[config.mk]
export PLATFORM = ihp-sg13g2
export DESIGN_NAME = adder_share_arb
export DESIGN_NICKNAME = d
export VERILOG_FILES = /design/src/rtl/adder_share_arb.sv
export SDC_FILE = /design/constraint.sdc
export NUM_CORES = 1
export LEC_CHECK = 0
export BUFFER_PORTS_ARGS = -buffer_cell sg13g2_buf_2
export CAP_MARGIN = 30
export CORE_MARGIN = 24
export CORE_UTILIZATION = 40
export CTS_CLUSTER_SIZE = 5
export DETAILED_ROUTE_END_ITERATION = 8
export PLACE_DENSITY = 0.76
export SYNTH_ARGS = -nofsm -noshare
export SYNTH_HDL_FRONTEND = slang
export SYNTH_SLANG_ARGS = --single-unit
[constraint.sdc]
create_clock -name clk -period 1.4 [get_ports clk]
set_clock_uncertainty 0.1 [all_clocks]
set_input_delay 0.28 -clock clk [delete_from_list [all_inputs] [get_ports clk]]
set_output_delay 0.28 -clock clk [all_outputs]
set_load 0.05 [all_outputs]
[src/rtl/adder_share_arb.sv]
// adder_share_arb: round-robin arbiter time-sharing one WIDTH-bit adder among NUM_REQ requesters.
// Define ADDER_SHARE_ARB_SAT_EN to capture an all-ones sum whenever the adder carries out.
module adder_share_arb #(
  parameter int NUM_REQ = 4,
  parameter int WIDTH   = 4,
  parameter int IDW     = 2
) (
  input  logic                     clk,
  input  logic                     rst,
  input  logic [NUM_REQ-1:0]       req,
  input  logic [NUM_REQ*WIDTH-1:0] a_in,
  input  logic [NUM_REQ*WIDTH-1:0] b_in,
  output logic [NUM_REQ-1:0]       gnt,
  output logic [WIDTH-1:0]         add_a,
  output logic [WIDTH-1:0]         add_b,
  input  logic [WIDTH-1:0]         add_sum,
  input  logic                     add_carry,
  output logic                     rsp_valid,
  output logic [IDW-1:0]           rsp_id,
  output logic [WIDTH-1:0]         rsp_sum,
  output logic                     rsp_carry,
  output logic                     busy
);
  typedef enum logic [1:0] {IDLE, OP, DONE} state_t;
  state_t state, state_n;
  logic [IDW-1:0] ptr, cur_id, win, k;
  logic any;
  logic [WIDTH-1:0] op_a, op_b, cap_sum;
`ifdef ADDER_SHARE_ARB_SAT_EN
  assign cap_sum = add_carry ? '1 : add_sum;
`else
  assign cap_sum = add_sum;
`endif
  // Scan from the farthest offset down so the requester nearest ptr is written last and wins.
  always_comb begin
    any = 1'b0;
    win = '0;
    k = '0;
    for (int i = NUM_REQ - 1; i >= 0; i--) begin
      k = IDW'((int'(ptr) + i) % NUM_REQ);
      if (req[k]) begin
        any = 1'b1;
        win = k;
      end
    end
  end
  always_comb begin
    state_n = state == OP ? DONE : (any ? OP : IDLE);
    gnt = state == OP ? NUM_REQ'(1) << cur_id : '0;
    add_a = state == OP ? op_a : '0;
    add_b = state == OP ? op_b : '0;
    rsp_valid = state == DONE;
    busy = state != IDLE;
  end
  always_ff @(posedge clk or posedge rst) begin
    if (rst) begin
      state <= IDLE;
      ptr <= '0;
      cur_id <= '0;
      op_a <= '0;
      op_b <= '0;
      rsp_id <= '0;
      rsp_sum <= '0;
      rsp_carry <= 1'b0;
    end else begin
      state <= state_n;
      if (state == OP) begin
        rsp_sum <= cap_sum;
        rsp_carry <= add_carry;
        rsp_id <= cur_id;
        ptr <= cur_id == IDW'(NUM_REQ - 1) ? '0 : cur_id + IDW'(1);
      end else if (any) begin
        cur_id <= win;
        op_a <= a_in[int'(win)*WIDTH +: WIDTH];
        op_b <= b_in[int'(win)*WIDTH +: WIDTH];
      end
    end
  end
endmodule

# --- After elaboration in Yosys (flattened, before gate mapping) ---
# Cells that the tools add are included.
word_totals:
  in_bits: 43
  register_bits: 21
classes:
  muxes: 22
  shift: 3
  magnitude_cmp: 4
  add_sub_neg: 4
  eq_ne: 3
  n_reduce_logical: 2
  n_bitwise: 1
op_table:
  columns: ["cell", "count"]
  rows:
  - ["$shiftx A16 B5 Y4", 2]
  - ["$lt A2 B3 Y1 const B", 4]
  - ["$mux W2", 6]
  - ["$mux W4", 3]
  - ["$mux W1", 9]
  - ["$bmux W1 S2", 4]
  - ["$add A2 B1 Y2 const B", 2]
  - ["$add A2 B2 Y2 const B", 2]
  - ["$eq A2 B2 Y1 const B", 2]
  - ["$shl A1 B2 Y4 const A", 1]
  - ["$eq A2 B1 Y1 const B", 1]
  - ["$reduce_and A2 Y1", 1]
  - ["$reduce_bool A2 Y1", 1]
  - ["$not A1 Y1", 1]

# --- Longest topological paths before layout ---
logic_depth:
  depth_word: 9
  ltp_mapped: 10
  mapped_depth_nobuf: 7

# --- Least setup slack after synthesis ---
# OpenSTA, ideal clock, no wires.
synth_timing:
  path_kind: "input-to-reg"
  startpoint: "input req[0]"
  endpoint: "register op_a[3]"
  path_slack_ns: 0.096
  cell_stages: 6
  arrival_ns: 1.088
  path_buffers: 1
  path_cell_list: "nor2b_2 nor4_2 buf_8 o21ai_1 a221oi_1 or3_1"
synth_via:
  elab_chain_len: 7
  word_cells_on_any_way: 18
  cone_classes: "1 x shift; 16 x mux; 1 x reduce/logical"
synth_rtl:
  columns: ["item", "line_no", "source"]
  rows:
  - ["start: declaration", "10", "input logic [NUM_REQ-1:0] req,"]
  - ["$bmux W1 S2", "41", "if (req[k]) begin"]
  - ["$mux W1 (not written as such)", "41", null]
  - ["$mux W2 or $mux W1 (tied branches) (4 in a row)", "41", null]
  - ["$shiftx A16 B5 Y4 or $reduce_and A2 Y1 (tied branches)", null, null]
  - ["end signal: assignment", "74", "op_a <= a_in[int'(win)*WIDTH +: WIDTH];"]
  - ["end: declaration", "28", "logic [WIDTH-1:0] op_a, op_b, cap_sum;"]
# Parallel ways exist; a longest one is shown, timed or not. The select of a mux whose other input is x is not followed.
# A chain may end at the register's enable or synchronous reset.

# --- Worst setup path after layout ---
layout_timing:
  startpoint: "register state[1]"
  endpoint: "output gnt[1]"
layout_via:
  elab_chain_len: 2
layout_rtl:
  columns: ["item", "line_no", "source"]
  rows:
  - ["start: declaration", "25", "state_t state, state_n;"]
  - ["start signal: assignment", "66", "state <= state_n;"]
  - ["$eq A2 B1 Y1", "49", "gnt = state == OP ? NUM_REQ'(1) << cur_id : '0;"]
  - ["$mux W4", "49", null]
  - ["end: declaration", "13", "output logic [NUM_REQ-1:0] gnt,"]
# Every way passes these cells.

==> reports/metrics.csv <==
stage,metric,value,unit
critical_path,r2r_cells,6,
global_route,grt_start_max_net_pins,9,
place,placed_cells,230,
place,gp_congestion,0.582,
floorplanning,taps,0,
pwr,p_sw,631,uW
critical_path,cp-start-kind,register,
drt,routed_wl,6.42,mm
global_route,overflow,0,
synthesis,synth_compound_area_frac,0.170,
drt,vias,1333,
floorplanning,core,5990,um2
worst_hold_path,hold_path_startpoint,add_sum[2],
timing,report.final.slew_viol_count,0,
synthesis,synth_seq_area_share,0.409,
pwr,p_int,1.56,mW
timing,drv_fanout,0,
layout,n_fill_cell,356,
drt,wire_per_inst,27.0,um
critical_path,cp.required,1020,ps
timing,slew_headroom,0.907,
clock_network,cts_tree,built,
timing,post-route-period-util,0.944,
timing,rsz0062_at_grt,false,
layout,finalInstanceArea,3220,um2
critical_path,crit_chain,"nand2b_2, buf_2, nor3_1, buf_2",
place,hpwl,5.39,mm
clock_network,cts_buffer_depth,2,
global_route,antenna_found_initial,0,
synthesis,synth-simple-area-share,0.260,
critical_path,r2r_slack,130,ps
critical_path,crit_path_top_delay_cell,dfrbpq_1,
layout,fin_cells,238,
timing,tightest_slew,233,ps
worst_hold_path,holdPathStages,2,
drt,route.detailed.drc,0,
clock_network,clk_pin_slew,40,ps
timing,final.min_clock_period,1320,ps
pwr,pwr_density_cell,680,nW/um2
clock_network,cts.sinks,21,
critical_path,slowest_delay,190,ps
critical_path,crit_top_cell,buf_2,
pwr,p_comb_frac,0.342,
synthesis,syn_inst,155,
pwr,power_leakage,192,nW
place,port-buffer-count,63,
critical_path,rr_endpoint,op_b[1]$_DFFE_PP0P_,
floorplanning,dieArea,16200,um2
drt,drtAntennaViolNets,0,
status,outcome,"finished, final reports clean",
global_route,grt_pass1_vias,1412,
layout,syn2layout_area_growth,27.9,%
floorplanning,pin_count,64,
layout,final_nets,280,
drt,vias_per_cell,5.60,
clock_network,htreeDepth,2,
timing,setup_tns,0,ps
pwr,ir_drop,4.23,mV
layout,n_antenna_cell,0,
floorplanning,rows,20,
floorplanning,dieWidth,127,um
drt,route.metal3.wl,3.30,mm
global_route,grt_pass1_wl,9.44,mm
synthesis,synth_xor_area_frac,0.00577,
timing,finalHoldViolCount,0,
synthesis,synth_comb_area_leader,simple AND/OR/NAND/NOR gates,
worst_hold_path,holdPathEnd,rsp_sum[2]$_DFFE_PP0P_,
critical_path,crit_arrival,940,ps
place,dpl-instance-area,3110,um2
critical_path,crit_path_end_kind,output port,
timing,setup_viol,0,
drt,metal4WireLength,41,um
worst_hold_path,hold_path_class,in -> reg,
layout,drive_gt1_frac,0.353,
synthesis,synth.avg_cell_area,16.2,um2
synthesis,synth.mux.area_fraction,0.0433,
timing,max_freq,756,MHz
drt,drt-pass1-iter-count,4,
synthesis,synth_nets,198,
synthesis,synth_seq_cells,21,
drt,wl_metal2,3.09,mm
synthesis,netlist_area,2510,um2
global_route,grt.total_usage,0.0541,
critical_path,cp_max_fo,7,
pwr,clkPwrFrac,0.123,
pwr,finalPower,2.19,mW
critical_path,rr_startpoint,ptr[0]$_DFFE_PP0P_,
drt,drt_iter0_drc,100,
synthesis,yosysWarnings,1,
critical_path,criticalPathCategory,reg -> out,
clock_network,cts_buffers,5,
floorplanning,start_util,0.420,
pwr,sw_frac_of_total,0.289,
synthesis,ys_types,29,
flow_run,cap_viol_max_count,0,
clock_network,clk_latency,190,ps
pwr,seq_power_share,0.535,
floorplanning,die_h,127,um
clock_network,cts_root_buffer,buf_4,
-- flip-flops by register name, summed over array words and instances (netlist names) --
name,count
op_a,4
rsp_sum,4
op_b,4
rsp_carry,1
cur_id,2
state,2
rsp_id,2
ptr,2
-- cells in the final DEF, fill, tap and decap left out, types with 2 or more instances in the layout --
cell / netlist / routed
a21o_1: 3 / 3
a21oi_1: 8 / 8
a221oi_1: 8 / 8
and2_1: 16 / 16
buf_1: 2 / 16
buf_2: 1 / 68
buf_4: 5 / 6
buf_8: 6 / 4
dfrbpq_1: 21 / 21
inv_1: 4 / 7
inv_4: 2 / 2
mux2_1: 6 / 6
nand2_1: 3 / 3
nand2b_1: 3 / 2
nand3_1: 16 / 16
nand4_1: 2 / 2
nor2_1: 2 / 2
nor2b_1: 2 / 2
nor3_1: 4 / 4
o21ai_1: 22 / 22
or2_1: 4 / 4
or3_1: 8 / 8
-- cell usage after synthesis --
| library cell | count | area, um2 |
|---|---|---|
| a21o_1 | 3 | 38.1 |
| and4_1 | 1 | 14.5 |
| nor3_1 | 4 | 36.3 |
| nand3b_1 | 1 | 12.7 |
| nor2b_1 | 2 | 18.1 |
| and2_1 | 16 | 145 |
| nand2_1 | 3 | 21.8 |
| buf_2 | 1 | 9.07 |
| or3_1 | 8 | 102 |
| or2_1 | 4 | 36.3 |
| a21oi_1 | 8 | 72.6 |
| buf_4 | 5 | 72.6 |
| nor2_1 | 2 | 14.5 |
| dfrbpq_1 | 21 | 1030 |
| o21ai_1 | 22 | 200 |
| inv_1 | 4 | 21.8 |
| mux2_1 | 6 | 109 |
| buf_8 | 6 | 142 |
| nand4_1 | 2 | 21.8 |
| a221oi_1 | 8 | 116 |
| nand2b_1 | 3 | 27.2 |
| buf_1 | 2 | 14.5 |
| nor4_1 | 1 | 10.9 |
| nand3_1 | 16 | 145 |
| xor2_1 | 1 | 14.5 |
| nor4_2 | 1 | 21.8 |
| inv_4 | 2 | 21.8 |
| or4_1 | 1 | 14.5 |
| nor2b_2 | 1 | 12.7 |
-- cells by family after synthesis --
logic type,count (synthesis)
mux,6
compound gates,41
flops,21
simple gates,66
xor+xnor,1
buf+inv,20
-- worst max-delay path, delay by kind of cell, from the launching register on --
kind                   cells  cell delay (ps)
buffers and inverters      2              310
flip-flops                 1              190
AND/OR/NAND/NOR            2              260
-- stage by stage --
| stage | worst slack [ps] | hold WS (ps) | utilization |
|---|---|---|---|
| 2_1_floorplan | 96.3 | 229 | - |
| 3_3_place_gp | 20.3 | 170 | 0.520 |
| 3_5_place_dp | -2.56 | 189 | 0.520 |
| 4_1_cts | 23.4 | 178 | 0.535 |
| 5_1_grt | 3.33 | 173 | 0.537 |
| 6_report | 78.0 | 183 | 0.537 |
-- worst max-delay path by stage --
stage | from | end | depth (start not counted)
after global routing | state[1]$_DFF_PP0_ | gnt[3] | 4
final | state[1]$_DFF_PP0_ | gnt[1] | 4
after floorplan | req[0] | op_a[3]$_DFFE_PP0P_ | 6
after CTS | state[1]$_DFF_PP0_ | gnt[1] | 4
after global placement | req[0] | op_a[1]$_DFFE_PP0P_ | 7
after detailed placement | req[0] | op_a[1]$_DFFE_PP0P_ | 7
-- what timing repair did --
item                                    CTS  global route
setup buffers                             0             0
gates resized for setup                   1             3
hold buffers                              0             0
endpoints found under the setup margin    7            12
-- per-layer routing --
layer | share of wire | up-vias | GRT usage
Metal1 | - | 736 | -
Metal2 | 0.48 | 586 | 0.120
Metal3 | 0.51 | 11 | 0.0980
Metal4 | 0.0064 | 0 | 0
Metal5 | 0 | - | 0
-- power groups by stage --
stage / logic, mW / clock network [mW] / registers, mW
floorplan: 0.524 / 0 / 1.21
global route: 0.818 / 0.298 / 1.19
global placement: 0.723 / 0 / 1.17
finish: 0.749 / 0.268 / 1.17
CTS: 0.742 / 0.277 / 1.17
detailed placement: 0.737 / 0 / 1.18
-- final cells by class --
class	instances	area, um2	area share
multi-input combinational	114	1210	0.377
sequential	21	1030	0.320
timing repair buffer	89	842	0.262
clock buffer	5	72.6	0.0226
inverter	6	43.5	0.0135
clock inverter	3	16.3	0.00508
(Power assumes the default switching activity.)
